==> src/rtl/alu_cmd_issuer.sv <==
`default_nettype none
// ============================================================================
// Module      : alu_cmd_issuer
// Description : Initiator side of the 4-bit ALU interface. Commands {a,b,op}
//               arrive on a valid/ready port and are buffered in a FIFO. One
//               command at a time is driven onto the combinational ALU through
//               registered alu_a/alu_b/alu_op, the ALU result and flags are
//               captured one cycle later, and responses leave in acceptance
//               order on a valid/ready response port.
// Ports       : clk, rst_n (async, active low)
//               cmd_valid/cmd_ready/cmd_a/cmd_b/cmd_op   - command input
//               alu_a/alu_b/alu_op                       - to ALU
//               alu_result/alu_zero/alu_c_out/alu_of     - from ALU
//               rsp_valid/rsp_ready/rsp_result/rsp_flags/rsp_op/rsp_mismatch
//               fifo_count, busy                         - status
// Options     : ALU_CMD_SELFCHK_EN - when defined, an internal reference
//               model flags ALU results that disagree with it (rsp_mismatch).
// Revision    : 1.0 - initial release
// ============================================================================
module alu_cmd_issuer #(
  parameter int FIFO_DEPTH = 4,
  parameter int PTR_W      = 2
) (
  input  logic             clk,
  input  logic             rst_n,
  input  logic             cmd_valid,
  output logic             cmd_ready,
  input  logic [3:0]       cmd_a,
  input  logic [3:0]       cmd_b,
  input  logic [2:0]       cmd_op,
  output logic [3:0]       alu_a,
  output logic [3:0]       alu_b,
  output logic [2:0]       alu_op,
  input  logic [3:0]       alu_result,
  input  logic             alu_zero,
  input  logic             alu_c_out,
  input  logic             alu_of,
  output logic             rsp_valid,
  input  logic             rsp_ready,
  output logic [3:0]       rsp_result,
  output logic [2:0]       rsp_flags,
  output logic [2:0]       rsp_op,
  output logic             rsp_mismatch,
  output logic [PTR_W:0]   fifo_count,
  output logic             busy
);

  localparam logic [1:0]       C_IDLE    = 2'd0;
  localparam logic [1:0]       C_ISSUE   = 2'd1;
  localparam logic [1:0]       C_RESP    = 2'd2;
  localparam int               C_ENTRY_W = 11;
  localparam logic [PTR_W:0]   C_FULL    = (PTR_W+1)'(FIFO_DEPTH);
  localparam logic [PTR_W:0]   C_CNT_ONE = (PTR_W+1)'(1);
  localparam logic [PTR_W-1:0] C_PTR_ONE = PTR_W'(1);

  logic [C_ENTRY_W-1:0] r_mem [FIFO_DEPTH];
  logic [PTR_W-1:0]     r_wr_ptr;
  logic [PTR_W-1:0]     r_rd_ptr;
  logic [PTR_W:0]       r_count;
  logic [1:0]           r_state;
  logic [3:0]           r_alu_a;
  logic [3:0]           r_alu_b;
  logic [2:0]           r_alu_op;
  logic                 r_rsp_valid;
  logic [3:0]           r_rsp_result;
  logic [2:0]           r_rsp_flags;
  logic [2:0]           r_rsp_op;

  logic                 w_full;
  logic                 w_not_empty;
  logic                 w_push;
  logic                 w_pop;
  logic                 w_rsp_hs;
  logic [C_ENTRY_W-1:0] w_head;

  // cmd_ready depends only on the registered count: a pop in the same cycle
  // does not open a slot for the incoming command.
  assign w_full      = (r_count == C_FULL);
  assign w_not_empty = (r_count != '0);
  assign w_push      = cmd_valid && !w_full;
  assign w_rsp_hs    = r_rsp_valid && rsp_ready;
  // The only pops are the FSM load steps: from IDLE, or straight out of RESP
  // on the response handshake so back-to-back commands cost two cycles each.
  assign w_pop       = w_not_empty &&
                       ((r_state == C_IDLE) || ((r_state == C_RESP) && w_rsp_hs));
  assign w_head      = r_mem[r_rd_ptr];

  // FIFO storage needs no reset: an entry is only read after being written.
  always_ff @(posedge clk) begin
    if (w_push) begin
      r_mem[r_wr_ptr] <= {cmd_a, cmd_b, cmd_op};
    end
  end

  always_ff @(posedge clk or negedge rst_n) begin
    if (!rst_n) begin
      r_wr_ptr <= '0;
      r_rd_ptr <= '0;
      r_count  <= '0;
    end else begin
      if (w_push) r_wr_ptr <= r_wr_ptr + C_PTR_ONE;
      if (w_pop)  r_rd_ptr <= r_rd_ptr + C_PTR_ONE;
      if (w_push && !w_pop) begin
        r_count <= r_count + C_CNT_ONE;
      end else if (w_pop && !w_push) begin
        r_count <= r_count - C_CNT_ONE;
      end
    end
  end

  always_ff @(posedge clk or negedge rst_n) begin
    if (!rst_n) begin
      r_state      <= C_IDLE;
      r_alu_a      <= '0;
      r_alu_b      <= '0;
      r_alu_op     <= '0;
      r_rsp_valid  <= 1'b0;
      r_rsp_result <= '0;
      r_rsp_flags  <= '0;
      r_rsp_op     <= '0;
    end else begin
      case (r_state)
        C_IDLE: begin
          if (w_not_empty) r_state <= C_ISSUE;
        end
        C_ISSUE: begin
          // ALU inputs have been stable for a full cycle; sample its outputs.
          r_rsp_valid  <= 1'b1;
          r_rsp_result <= alu_result;
          r_rsp_flags  <= {alu_of, alu_c_out, alu_zero};
          r_rsp_op     <= r_alu_op;
          r_state      <= C_RESP;
        end
        C_RESP: begin
          if (w_rsp_hs) begin
            r_rsp_valid <= 1'b0;
            r_state     <= w_not_empty ? C_ISSUE : C_IDLE;
          end
        end
        default: r_state <= C_IDLE;
      endcase
      // ALU operand registers change only on a pop and otherwise hold the
      // last command.
      if (w_pop) begin
        {r_alu_a, r_alu_b, r_alu_op} <= w_head;
      end
    end
  end

`ifdef ALU_CMD_SELFCHK_EN
  logic [3:0] w_expected;
  logic       r_mismatch;

  always_comb begin
    w_expected = '0;
    case (r_alu_op)
      3'b000: w_expected = r_alu_a + r_alu_b;
      3'b001: w_expected = r_alu_a - r_alu_b;
      3'b010: w_expected = ~r_alu_a;
      3'b011: w_expected = r_alu_a & r_alu_b;
      3'b100: w_expected = r_alu_a | r_alu_b;
      3'b101: w_expected = r_alu_a ^ r_alu_b;
      3'b110: w_expected = {3'b000, ($signed(r_alu_a) < $signed(r_alu_b))};
      3'b111: w_expected = {3'b000, (r_alu_a == r_alu_b)};
    endcase
  end

  // Captured alongside rsp_result and held with the response.
  always_ff @(posedge clk or negedge rst_n) begin
    if (!rst_n) begin
      r_mismatch <= 1'b0;
    end else if (r_state == C_ISSUE) begin
      r_mismatch <= (alu_result != w_expected);
    end else if ((r_state == C_RESP) && w_rsp_hs) begin
      r_mismatch <= 1'b0;
    end
  end

  assign rsp_mismatch = r_mismatch;
`else
  assign rsp_mismatch = 1'b0;
`endif

  assign cmd_ready  = !w_full;
  assign alu_a      = r_alu_a;
  assign alu_b      = r_alu_b;
  assign alu_op     = r_alu_op;
  assign rsp_valid  = r_rsp_valid;
  assign rsp_result = r_rsp_result;
  assign rsp_flags  = r_rsp_flags;
  assign rsp_op     = r_rsp_op;
  assign fifo_count = r_count;
  assign busy       = (r_state != C_IDLE) || w_not_empty;

endmodule
`default_nettype wire

==> config.mk <==
export PLATFORM = asap7
export DESIGN_NAME = alu_cmd_issuer
export DESIGN_NICKNAME = d
export VERILOG_FILES = /design/src/rtl/alu_cmd_issuer.sv
export SDC_FILE = /design/constraint.sdc
export NUM_CORES = 1
export LEC_CHECK = 0
export BUFFER_PORTS_ARGS = -buffer_cell BUFx4_ASAP7_75t_R
export CAP_MARGIN = 20
export CORE_MARGIN = 1
export CORE_UTILIZATION = 45
export CORNER = WC
export CTS_CLUSTER_DIAMETER = 15
export DETAILED_ROUTE_END_ITERATION = 16
export PLACE_DENSITY = 0.66
export SYNTH_ARGS = -nofsm -noshare
export SYNTH_HDL_FRONTEND = slang
export SYNTH_SLANG_ARGS = --single-unit
==> constraint.sdc <==
# times in ps, capacitances in fF
create_clock -name clk -period 470 [get_ports clk]
set_input_delay 23.5 -clock clk [delete_from_list [all_inputs] [get_ports clk]]
set_output_delay 23.5 -clock clk [all_outputs]
set_load 10 [all_outputs]
# Yosys cells after proc, flatten, opt, wreduce, memory -nomap -nowiden
# Memories as Yosys holds them, arrays and structs flattened. A register that Yosys moved wholly into a read port is not among the register bits.
# Index checks and enable logic that the tools add are counted.
# classes
addsub,4
reduce_logical,19
n_div,0
mux,10
n_shift,0
bitwise_logic,0
n_mul,0
n_eq_ne,5
n_lt_le_gt_ge,0
# ops
op,count
$logic_and 1x1->1,6
$mux 3,2
$pmux 2 s3,1
$reduce_bool 2->1,3
$add 2x1->2 const B,2
$logic_not 1->1,4
$mux 1,4
$mux 2,2
$ne 2x2->1 const B,2
$reduce_and 2->1,2
$add 3x1->3 const B,1
$eq 3x3->1 const B,1
$reduce_bool 3->1,1
$sub 3x1->3 const B,1
$eq 2x1->1 const B,1
$eq 2x2->1 const B,1
$logic_not 2->1,1
$logic_or 1x1->1,2
$pmux 1 s2,1
# totals
wordCells,47
ram_bits,44
n_memories,1
mem_bits_ro,0
latchBits,0
input_bits,22
regBits,20
# memory_table
name,words,width,read_ports,rd_ports_with_merged_regs,write_ports,line,source
r_mem,4,11,1,1,1,56,logic [C_ENTRY_W-1:0] r_mem [FIFO_DEPTH];

# Longest topological paths before layout
# Gate-level depths: netlist of the first run.
# logic_depth
word_depth,7
depth_mapped,8
mapped_depth_nobuf,6

# Worst setup path after synthesis of the first run
# Ideal clock, no wire load.
# synth_timing
path_kind,flip-flop to flip-flop
from,register r_count[1] (netlist: fifo_count[1])
to,register r_count[0] (netlist: fifo_count[0])
setup_ps,34.2
t_required_ps,435.8
stages_incl_launch_ff,6
setup_slack_ps,46.1
t_arrival_ps,389.7
synth_period_minus_slack_ps,423.9
cell_sequence,DFFASRHQNx1 > INVx3 > OR3x1 > AND3x1 > AOI21x1 > XNOR2x2
# synth_via
elab_chain_cells,6
elab_cells_between_ends,11
classes_between,eq/ne: 1; mux: 1; reduce/logical: 9
# synth_lines
element,line,source
"start, declared",59,logic [PTR_W:0] r_count;
"start signal, assigned",104,r_count <= r_count + C_CNT_ONE;
"start signal, assigned",106,r_count <= r_count - C_CNT_ONE;
$eq 3x3->1 *,78,assign w_full = (r_count == C_FULL);
$logic_not 1->1 *,--,
net cmd_ready,27,"output logic cmd_ready,"
$logic_and 1x1->1 *,80,assign w_push = cmd_valid && !w_full;
$logic_not 1->1,105,end else if (w_pop && !w_push) begin
$logic_and 1x1->1,105,
$reduce_bool 2->1 (no line),--,
# Mark *: on every way through the listed nets, which the timed path passes. The rest lies on a longest branch.
# A chain may end at the register's enable or synchronous reset.

# Final worst setup path of the first run
# layout_timing
from,register r_count[1] (netlist: fifo_count[1])
to,memory r_mem[1][4]
# layout_via
elab_chain_cells,5
# layout_lines
element,line,source
$eq 3x3->1,78,
$logic_not 1->1,80,
$logic_and 1x1->1,80,
$mux 1,90,if (w_push) begin
$mux 1 (not written as such),91,"r_mem[r_wr_ptr] <= {cmd_a, cmd_b, cmd_op};"
"end, declared",56,
# Every way passes these cells.

==> results of run 1 <==
==> synthesized netlist by cell type (2+ instances only) <==
library cell	count	share of area, %
NOR2x1	48	8.4
INVx1	53	4.6
AND3x1	12	2.1
AO21x1	48	8.4
OA21x2	16	3.3
OR3x1	13	2.3
XNOR2x2	3	0.96
OA211x2	22	5.1
AO21x2	8	1.6
BUFx2	12	1.7
DFFHQNx1	44	26
BUFx6f	5	1.5
AOI21x1	2	0.47
AND3x2	3	0.61
BUFx3	5	0.87
INVx2	2	0.23
AND4x1	2	0.41
DFFASRHQNx1	31	23
NAND2x1	25	4.4
==> power by group <==
part	total, uW	switching (uW)	internal [uW]
sequential	330	48.7	281
clock	113	50.7	62.4
combinational	498	270	227
==> kinds of logic after synthesis <==
| logic type | synth area share [%] |
|---|---|
| DFF | 49.1 |
| buffers and inverters | 10.1 |
| other | 0.175 |
| xor gates and xnor gates | 1.31 |
| AOI/OAI and AO/OA | 20.6 |
| and+or+nand+nor | 18.6 |
==> final timing paths <==
check	from	to	depth (start not counted)
worst max-delay path	fifo_count[1]	r_mem[1][4]	5
min in group clk	rsp_ready	r_state[1]	6
max in group asynchronous	rst_n	alu_op[1]	3
worst min-delay path	rst_n	rsp_flags[1]	3
worst min register to register	rsp_flags[0]	rsp_flags[0]	2
worst max register to register	fifo_count[1]	r_mem[1][4]	5
==> final cells by class <==
cell class / instances / area (um^2)
clock buffer: 14 / 1.97
clock inverter: 2 / 0.117
fill: 594 / 45.4
inverter: 57 / 2.65
multi-input combinational: 210 / 20.3
sequential: 75 / 24.6
tap: 76 / 2.22
tie: 32 / 1.40
timing repair buffer: 100 / 8.85
==> critical path: stages, from the launching register on <==
cell and delay [ps]:
DFFASRHQNx1 135, INVx3 34, OA31x2 61, AND3x2 114, NOR2x1 40, AO21x1 39
==> metal layers <==
layer | track usage [%] | vias to the layer above
M1 | - | 1387
M2 | 15.9 | 1855
M7 | 0 | -
M3 | 13.5 | 132
M6 | 0 | 0
M5 | 2.53 | 0
M4 | 1.91 | 29
==> placed cells by master, fill, tap and decap left out, drive strengths merged <==
cell type  synthesis  routed
NAND3              1       1
OA211             22      22
OA21              16      16
INV               57      59
AOI211             1       1
XNOR2              4       4
AOI221             1       1
AOI21              2       2
TIELO              1       1
AND3              15      15
TIEHI              1      31
NAND2             25      25
DFFHQN            44      44
AO21              56      56
AND4               2       2
OAI21              1       1
NOR2              48      48
OR3               13      13
AND2               1       1
DFFASRHQN         31      31
OA31               1       1
BUF               24     114
AOI22              1       1
==> timing repair <==
action                                 CTS  global route
hold buffers                            37             5
endpoints found under the hold margin   85             5
setup endpoints to repair                0             1
setup buffers                            0             3
==> registers in the layout, indices dropped and copies added, names as in the netlist <==
signal	cells
rsp_result	4
rsp_op	3
rsp_flags	3
fifo_count	3
r_mem	44
r_state	2
alu_b	4
alu_a	4
rsp_valid	1
alu_op	3
r_rd_ptr	2
r_wr_ptr	2
==> stage by stage <==
stage / power, uW / hold slack [ps]
after floorplan: 758 / -4.75
after CTS: 942 / 0.452
after global placement: 823 / 53.8
after global routing: 974 / 5.75
after detailed placement: 827 / 54.1
final: 941 / 9.64
==> results.json, run 1 <==
{
  "status": "complete, no violations",
  "required_ps": 565,
  "synth_warnings": 1,
  "relSlewSlack_pct": 37.0,
  "drc_errors": 0,
  "n_antenna_cell": 0,
  "dpl-instance-area_um2": 56.7,
  "cts.sinks": 75,
  "insertion_delay_ps": 98,
  "dieArea_um2": 157,
  "die_h_um": 12.5,
  "ys_ff_latch": 75,
  "hp-class": "in2async",
  "final_util_pct": 57.8,
  "path_class": "reg2reg",
  "root_buffer": "BUFx2",
  "post_layout_nonfiller_instances": 566,
  "vias": 3403,
  "ys_async_sr_fraction_pct": 41.3,
  "crit_fanout": 22,
  "h-tree-depth": 3,
  "fp-row-count": 38,
  "timing_hold_violations_final": 0,
  "totalNegativeSetupSlack_ps": 0,
  "rsz0062_at_grt": "no",
  "antenna_left": 0,
  "hpwl_um": 588,
  "synthCells": 368,
  "ys_seq_area_share_pct": 49.1,
  "initial_core_util_pct": 46.6,
  "m4_length_um": 57,
  "avgSynthCellArea_um2": 0.136,
  "min_period_over_period_pct": 92.6,
  "area_delta_synth_final_pct": 24.1,
  "fin_skew_ps": 10.2,
  "worstPathArrival_ps": 530,
  "m2Wirelength_um": 380,
  "layout-drive-gt1-share_pct": 35.3,
  "cts_tree": "done",
  "die_x_um": 12.5,
  "grt_overflow_total": 0,
  "maxCapViolCount": 0,
  "gp_congestion": 0.526,
  "cts-resized-gates": 0,
  "power_density_nw_per_um2": 15200,
  "clockBufferDepth": 2,
  "core-area_um2": 107,
  "ys.flop_type": "DFFHQNx1",
  "layout.nets": 507,
  "ioPinCount": 50,
  "wire_per_inst_um": 1.57,
  "grt_max_degree": 38,
  "clk_pin_slew_worst_paths_ps": 60,
  "highest_layer": "M5",
  "first_global_vias": 3100,
  "layout_setup_ws_ps": 34.9,
  "grt_usage_pct": 6.91,
  "critPathLaunchType": "flop",
  "preCtsSetupSlack_ps": 42.6,
  "design_area_um2": 62.1,
  "via_per_inst": 6.01,
  "cts_buffers": 9,
  "critPathCaptureType": "flop",
  "max-vdd-ir-drop_uv": 7300,
  "synthesis.area_um2": 50.0,
  "grt_pass1_wl_mm": 1.44,
  "r2r_slack_ps": 35,
  "dr_wl_m3_um": 423,
  "tightest_slew_ps": 202,
  "numPortBuffers": 48,
  "report.final.slew_viol_count": 0,
  "wirelength_um": 886,
  "dp.cells": 505,
  "setup_viol": 0,
  "dr.pass1.iters": 4,
  "min_period_ps": 435,
  "fmax_mhz": 2300,
  "p_leak_uw": 0.625,
  "drtIter0Drc": 66,
  "synth_cell_types": 33
}
No activity file was read; power rests on OpenSTA's default activity.
==> run 2: changes to the inputs <==
--- a/config.mk
+++ b/config.mk
@@ -12,6 +12,7 @@
 export CORNER = WC
 export CTS_CLUSTER_DIAMETER = 15
 export DETAILED_ROUTE_END_ITERATION = 16
+export HOLD_SLACK_MARGIN = 15.0
 export PLACE_DENSITY = 0.66
 export SYNTH_ARGS = -nofsm -noshare
 export SYNTH_HDL_FRONTEND = slang
==> run 2 against run 1 <==
  * Via count increased by 2.1%
  * Sequential power about the same
  * Sequential cell count unchanged
  * Register-to-register slack about the same
  * Cell count increased by 2.5%
  * Utilization increased by 0.95 points
  * First-iteration DRC count increased by 4.5%
  * Combinational power about the same
  * Final area increased by 1.6%
  * Global-route usage increased by 0.052 points
  * Critical path type unchanged
==> results.json, run 2 (synthesized netlist as in run 1, its figures left out) <==
{
  "max-vdd-ir-drop_uv": 7270,
  "rsz0062_at_grt": "no",
  "initial_core_util_pct": 46.6,
  "gp_congestion": 0.526,
  "m2Wirelength_um": 385,
  "wire_per_inst_um": 1.55,
  "area_delta_synth_final_pct": 26.1,
  "critPathCaptureType": "flop",
  "path_class": "reg2reg",
  "fin_skew_ps": 9.37,
  "grt_pass1_wl_mm": 1.45,
  "hpwl_um": 588,
  "required_ps": 565,
  "dr_wl_m3_um": 429,
  "setup_viol": 0,
  "die_h_um": 12.5,
  "via_per_inst": 5.99,
  "min_period_over_period_pct": 92.6,
  "drc_errors": 0,
  "cts_tree": "done",
  "root_buffer": "BUFx2",
  "report.final.slew_viol_count": 0,
  "final_cell_mix": "72 x BUFx2, 54 x INVx1, 48 x NOR2x1, 48 x AO21x1, 48 x BUFx4",
  "n_antenna_cell": 0,
  "antenna_left": 0,
  "crit_chain": "INVx3 -> OA31x2 -> AND3x2 -> NOR2x1 -> AO21x1",
  "status": "complete, no violations",
  "layout-drive-gt1-share_pct": 37.1,
  "clk_pin_slew_worst_paths_ps": 58,
  "grt_usage_pct": 6.96,
  "maxCapViolCount": 0,
  "core-area_um2": 107,
  "largest_reg_flops": 44,
  "power_density_nw_per_um2": 14900,
  "r2r_start": "fifo_count[1]",
  "die_x_um": 12.5,
  "largest-register": "r_mem",
  "grt_overflow_total": 0,
  "min_period_ps": 435,
  "crit_slowest_cell": "DFFASRHQNx1",
  "final_util_pct": 58.7,
  "crit_fanout": 22,
  "hp-class": "in2reg",
  "cts_buffers": 9,
  "cts.sinks": 75,
  "timing_hold_violations_final": 0,
  "drtIter0Drc": 69,
  "layout_commonest_cell": "BUFx2",
  "relSlewSlack_pct": 36.6,
  "critPathLaunchType": "flop",
  "worstSetupStartpoint": "fifo_count[1]",
  "totalNegativeSetupSlack_ps": 0,
  "min_from": "cmd_valid",
  "p_leak_uw": 0.638,
  "preCtsSetupSlack_ps": 42.6,
  "layout.nets": 521,
  "ioPinCount": 50,
  "dr.pass1.iters": 4,
  "m4_length_um": 57,
  "numPortBuffers": 48,
  "crit_path_max_incr_delay_ps": 135,
  "grt_max_degree": 38,
  "h-tree-depth": 3,
  "worstPathArrival_ps": 530,
  "first_global_vias": 3135,
  "tightest_slew_ps": 203,
  "vias": 3475,
  "wirelength_um": 898,
  "fp-row-count": 38,
  "clockBufferDepth": 2,
  "layout_setup_ws_ps": 34.8,
  "fmax_mhz": 2300,
  "insertion_delay_ps": 98,
  "dieArea_um2": 157
}
-- run 2: worst max-delay path, delay by kind of cell, from the launching register on --
| kind | cells | cell delay, ps |
|---|---|---|
| buf+inv | 1 | 34 |
| simple gates | 2 | 155 |
| flops | 1 | 135 |
| compound gates | 2 | 100 |
-- run 2: final cells by class --
class,count,area [um^2]
Clock buffer,14,1.97
Clock inverter,2,0.117
Fill cell,598,44.4
Inverter,57,2.65
Multi-Input combinational cell,210,20.3
Sequential cell,75,24.6
Tap cell,76,2.22
Tie cell,32,1.40
Timing Repair Buffer,114,9.87
-- run 2: timing repair --
item / in CTS / in global routing
hold buffers: 45 / 11
setup buffers: 0 / 3
endpoints found under the setup margin: 0 / 1
resized for setup: 0 / 0
endpoints found under the hold margin: 87 / 27
-- run 2: worst paths after layout --
kind | depth (start not counted) | endpoint | slack (ps)
hold reg to reg | 2 | rsp_flags[0] | 101
setup reg to reg | 5 | r_mem[1][4] | 35
max in group asynchronous | 4 | rsp_result[3] | 384
min in group asynchronous | 4 | rsp_flags[1] | 32
hold / removal | 5 | fifo_count[2] | 20
setup / recovery | 5 | r_mem[1][4] | 35
-- run 2: per-stage QoR --
stage          cells  area [um^2]  hold WS, ps  total power [uW]
4_1_cts          566         62.1         16.4               943
3_5_place_dp     505         56.7         54.1               827
5_1_grt          580         63.1         18.7               976
6_report         580         63.1         20.0               942
2_1_floorplan    398         51.4        -4.75               758
3_3_place_gp     505         56.7         53.8               823
-- run 2: power breakdown --
part / switching [uW] / total (uW) / leakage (uW) / internal, uW
registers: 48.6 / 330 / 0.211 / 281
clock network: 50.7 / 113 / 0.0377 / 62.4
logic: 271 / 499 / 0.390 / 228
-- run 2: per-layer routing --
layer,global-route usage (%),up-vias,part of all wire (%)
M7,0,-,0
M2,16.0,1885,43
M3,13.7,147,48
M6,0,0,0
M4,1.91,29,6.3
M1,-,1414,-
M5,2.53,0,2.8
==> run 3: changes to the inputs <==
--- a/config.mk
+++ b/config.mk
@@ -8,12 +8,12 @@
 export BUFFER_PORTS_ARGS = -buffer_cell BUFx4_ASAP7_75t_R
 export CAP_MARGIN = 20
 export CORE_MARGIN = 1
-export CORE_UTILIZATION = 45
+export CORE_UTILIZATION = 50
 export CORNER = WC
 export CTS_CLUSTER_DIAMETER = 15
 export DETAILED_ROUTE_END_ITERATION = 16
 export HOLD_SLACK_MARGIN = 15.0
-export PLACE_DENSITY = 0.66
+export PLACE_DENSITY = 0.72
 export SYNTH_ARGS = -nofsm -noshare
 export SYNTH_HDL_FRONTEND = slang
 export SYNTH_SLANG_ARGS = --single-unit
==> run 3 against run 2 <==
  * Register-to-register slack got worse by 8 ps
  * Clock-buffer cell count fell by 2
  * Sequential power rose by 2%
  * Via count fell by 0.40%
  * Utilization rose by 5.1 points
  * First-iteration DRC count fell by 5.8%
  * Critical path type is now reg2out
  * Combinational power fell by 2%
  * Highest routed layer unchanged
  * Clock power fell by 22%
  * Wire length fell by 5.3%
  * Total power fell by 3.0%
  * Worst setup slack got worse by 8.2 ps
==> results.json, run 3 (synthesized netlist as in run 1, its figures left out) <==
{
  "grt_pass1_wl_mm": 1.41,
  "crit_family": "flip-flops",
  "root_buffer": "BUFx2",
  "grt_max_degree": 32,
  "vias": 3461,
  "max-vdd-ir-drop_uv": 5670,
  "dr_wl_m3_um": 384,
  "antenna_left": 0,
  "largest-register": "r_mem",
  "crit_path_max_incr_delay_ps": 155,
  "grt_usage_pct": 7.32,
  "fmax_mhz": 2260,
  "report.final.slew_viol_count": 0,
  "relSlewSlack_pct": 34.2,
  "n_antenna_cell": 0,
  "r2r_slack_ps": 27,
  "critPathCaptureType": "output pin",
  "r2r_cells": 5,
  "dieArea_um2": 144,
  "hp-class": "in2reg",
  "drtIter0Drc": 65,
  "grt_overflow_total": 0,
  "largest_reg_flops": 44,
  "dp.cells": 503,
  "rsz0062_at_grt": "no",
  "reg2reg_to": "r_mem[2][6]",
  "r2r_start": "fifo_count[0]",
  "timing_hold_violations_final": 0,
  "wire_per_inst_um": 1.50,
  "layout-drive-gt1-share_pct": 35.9,
  "die_h_um": 12.0,
  "fp-row-count": 36,
  "m2Wirelength_um": 380,
  "critPathLaunchType": "flop",
  "numPortBuffers": 48,
  "h-tree-depth": 3,
  "p_leak_uw": 0.617,
  "dr.pass1.iters": 4,
  "fin_skew_ps": 10.3,
  "hpwl_um": 575,
  "m4_length_um": 63,
  "cts_tree": "done",
  "initial_core_util_pct": 51.8,
  "cts.sinks": 75,
  "final_cell_mix": "61 x BUFx2, 53 x INVx1, 48 x NOR2x1, 48 x AO21x1, 48 x BUFx4",
  "core-area_um2": 96.6,
  "clk_pin_slew_worst_paths_ps": 58,
  "area_delta_synth_final_pct": 23.1,
  "hold_path_depth": 6,
  "gp_congestion": 0.532,
  "required_ps": 447,
  "endpoint": "busy",
  "worstSetupStartpoint": "fifo_count[0]",
  "worstPathArrival_ps": 420,
  "layout.nets": 510,
  "crit_buf_inv": 2,
  "clockBufferDepth": 2,
  "post_layout_nonfiller_instances": 565,
  "min_period_over_period_pct": 94.3,
  "insertion_delay_ps": 95,
  "cts_buffers": 9,
  "die_x_um": 12.0,
  "min_period_ps": 443,
  "status": "complete, no violations",
  "crit_fanout": 7,
  "cts-resized-gates": 0,
  "drc_errors": 0,
  "setup_viol": 0,
  "ioPinCount": 50,
  "crit_slowest_cell": "DFFASRHQNx1",
  "cp_num_cells": 4,
  "tightest_slew_ps": 211,
  "path_class": "reg2out",
  "first_global_vias": 3084,
  "totalNegativeSetupSlack_ps": 0,
  "via_per_inst": 6.13,
  "power_density_nw_per_um2": 14800,
  "worst_path_most_repeated_cell": "AND3x1",
  "maxCapViolCount": 0,
  "wirelength_um": 850,
  "final_util_pct": 63.8,
  "crit_chain": "AND3x1 -> AND3x1 -> INVx1 -> BUFx4",
  "layout_commonest_cell": "BUFx2"
}
[run 3: cell count changes in the layout (fill, tap and decap cells not counted)]
| cell | previous run | this run |
|---|---|---|
| BUFx2 | 72 | 61 |
| BUFx24 | 2 | 1 |
| INVx3 | 2 | 5 |
| BUFx10 | 1 | 0 |
| BUFx6f | 2 | 1 |
| BUFx4f | 2 | 0 |
| INVx1 | 54 | 53 |
| BUFx3 | 1 | 4 |
[run 3: power by group]
part	internal [uW]	leakage, uW	switching (uW)
logic	226	0.381	264
registers	281	0.211	54.3
clock network	37.9	0.0245	50.2
[run 3: worst min path at each step]
stage / endpoint / slack, ps / startpoint
4_1_cts: r_mem[1][3] / 16 / cmd_b[0]
6_report: r_state[1] / 19 / rsp_ready
5_1_grt: r_mem[2][2] / 15 / cmd_op[2]
2_1_floorplan: alu_a[0] / -5 / rst_n
3_3_place_gp: rsp_result[2] / 53 / rst_n
3_5_place_dp: rsp_result[2] / 53 / rst_n
[run 3: cell type report]
class	instances	area [um^2]
Multi-Input combinational cell	210	20.3
Clock inverter	4	0.292
Timing Repair Buffer	103	9.04
Inverter	57	2.65
Sequential cell	75	24.6
Fill cell	510	35.0
Tie cell	32	1.40
Clock buffer	12	1.24
Tap cell	72	2.10
[run 3: routing by layer]
metal  GRT usage [%]  up-vias  part of all wire (%)
M5              2.16        0                   2.5
M6                 0        0                     0
M1                 -     1391                     -
M2              19.0     1886                    45
M7                 0        -                     0
M3              13.2      160                    45
M4              1.82       24                   7.4
[run 3: tightest hold or removal path, stage by stage]
cell and delay, ps:
BUFx2 20, BUFx4 31, BUFx2 28, INVx1 13
OAI21x1 17, NAND2x1 11
[run 3: timing repair]
item	in CTS	in global routing
endpoints found under the setup margin	0	0
hold endpoints to repair	87	3
hold buffers	44	2
setup buffers	0	0
[run 3: through the flow]
stage               worst slack [ps]  instance area [um^2]  power (uW)  hold slack [ps]
floorplan                       46.1                  51.4         758            -4.75
global placement                49.6                  56.7         822             52.5
detailed placement              43.6                  56.7         826             53.0
CTS                             24.8                  61.5         916             16.0
global route                    7.37                  61.6         947             15.4
finish                          26.6                  61.6         914             18.6
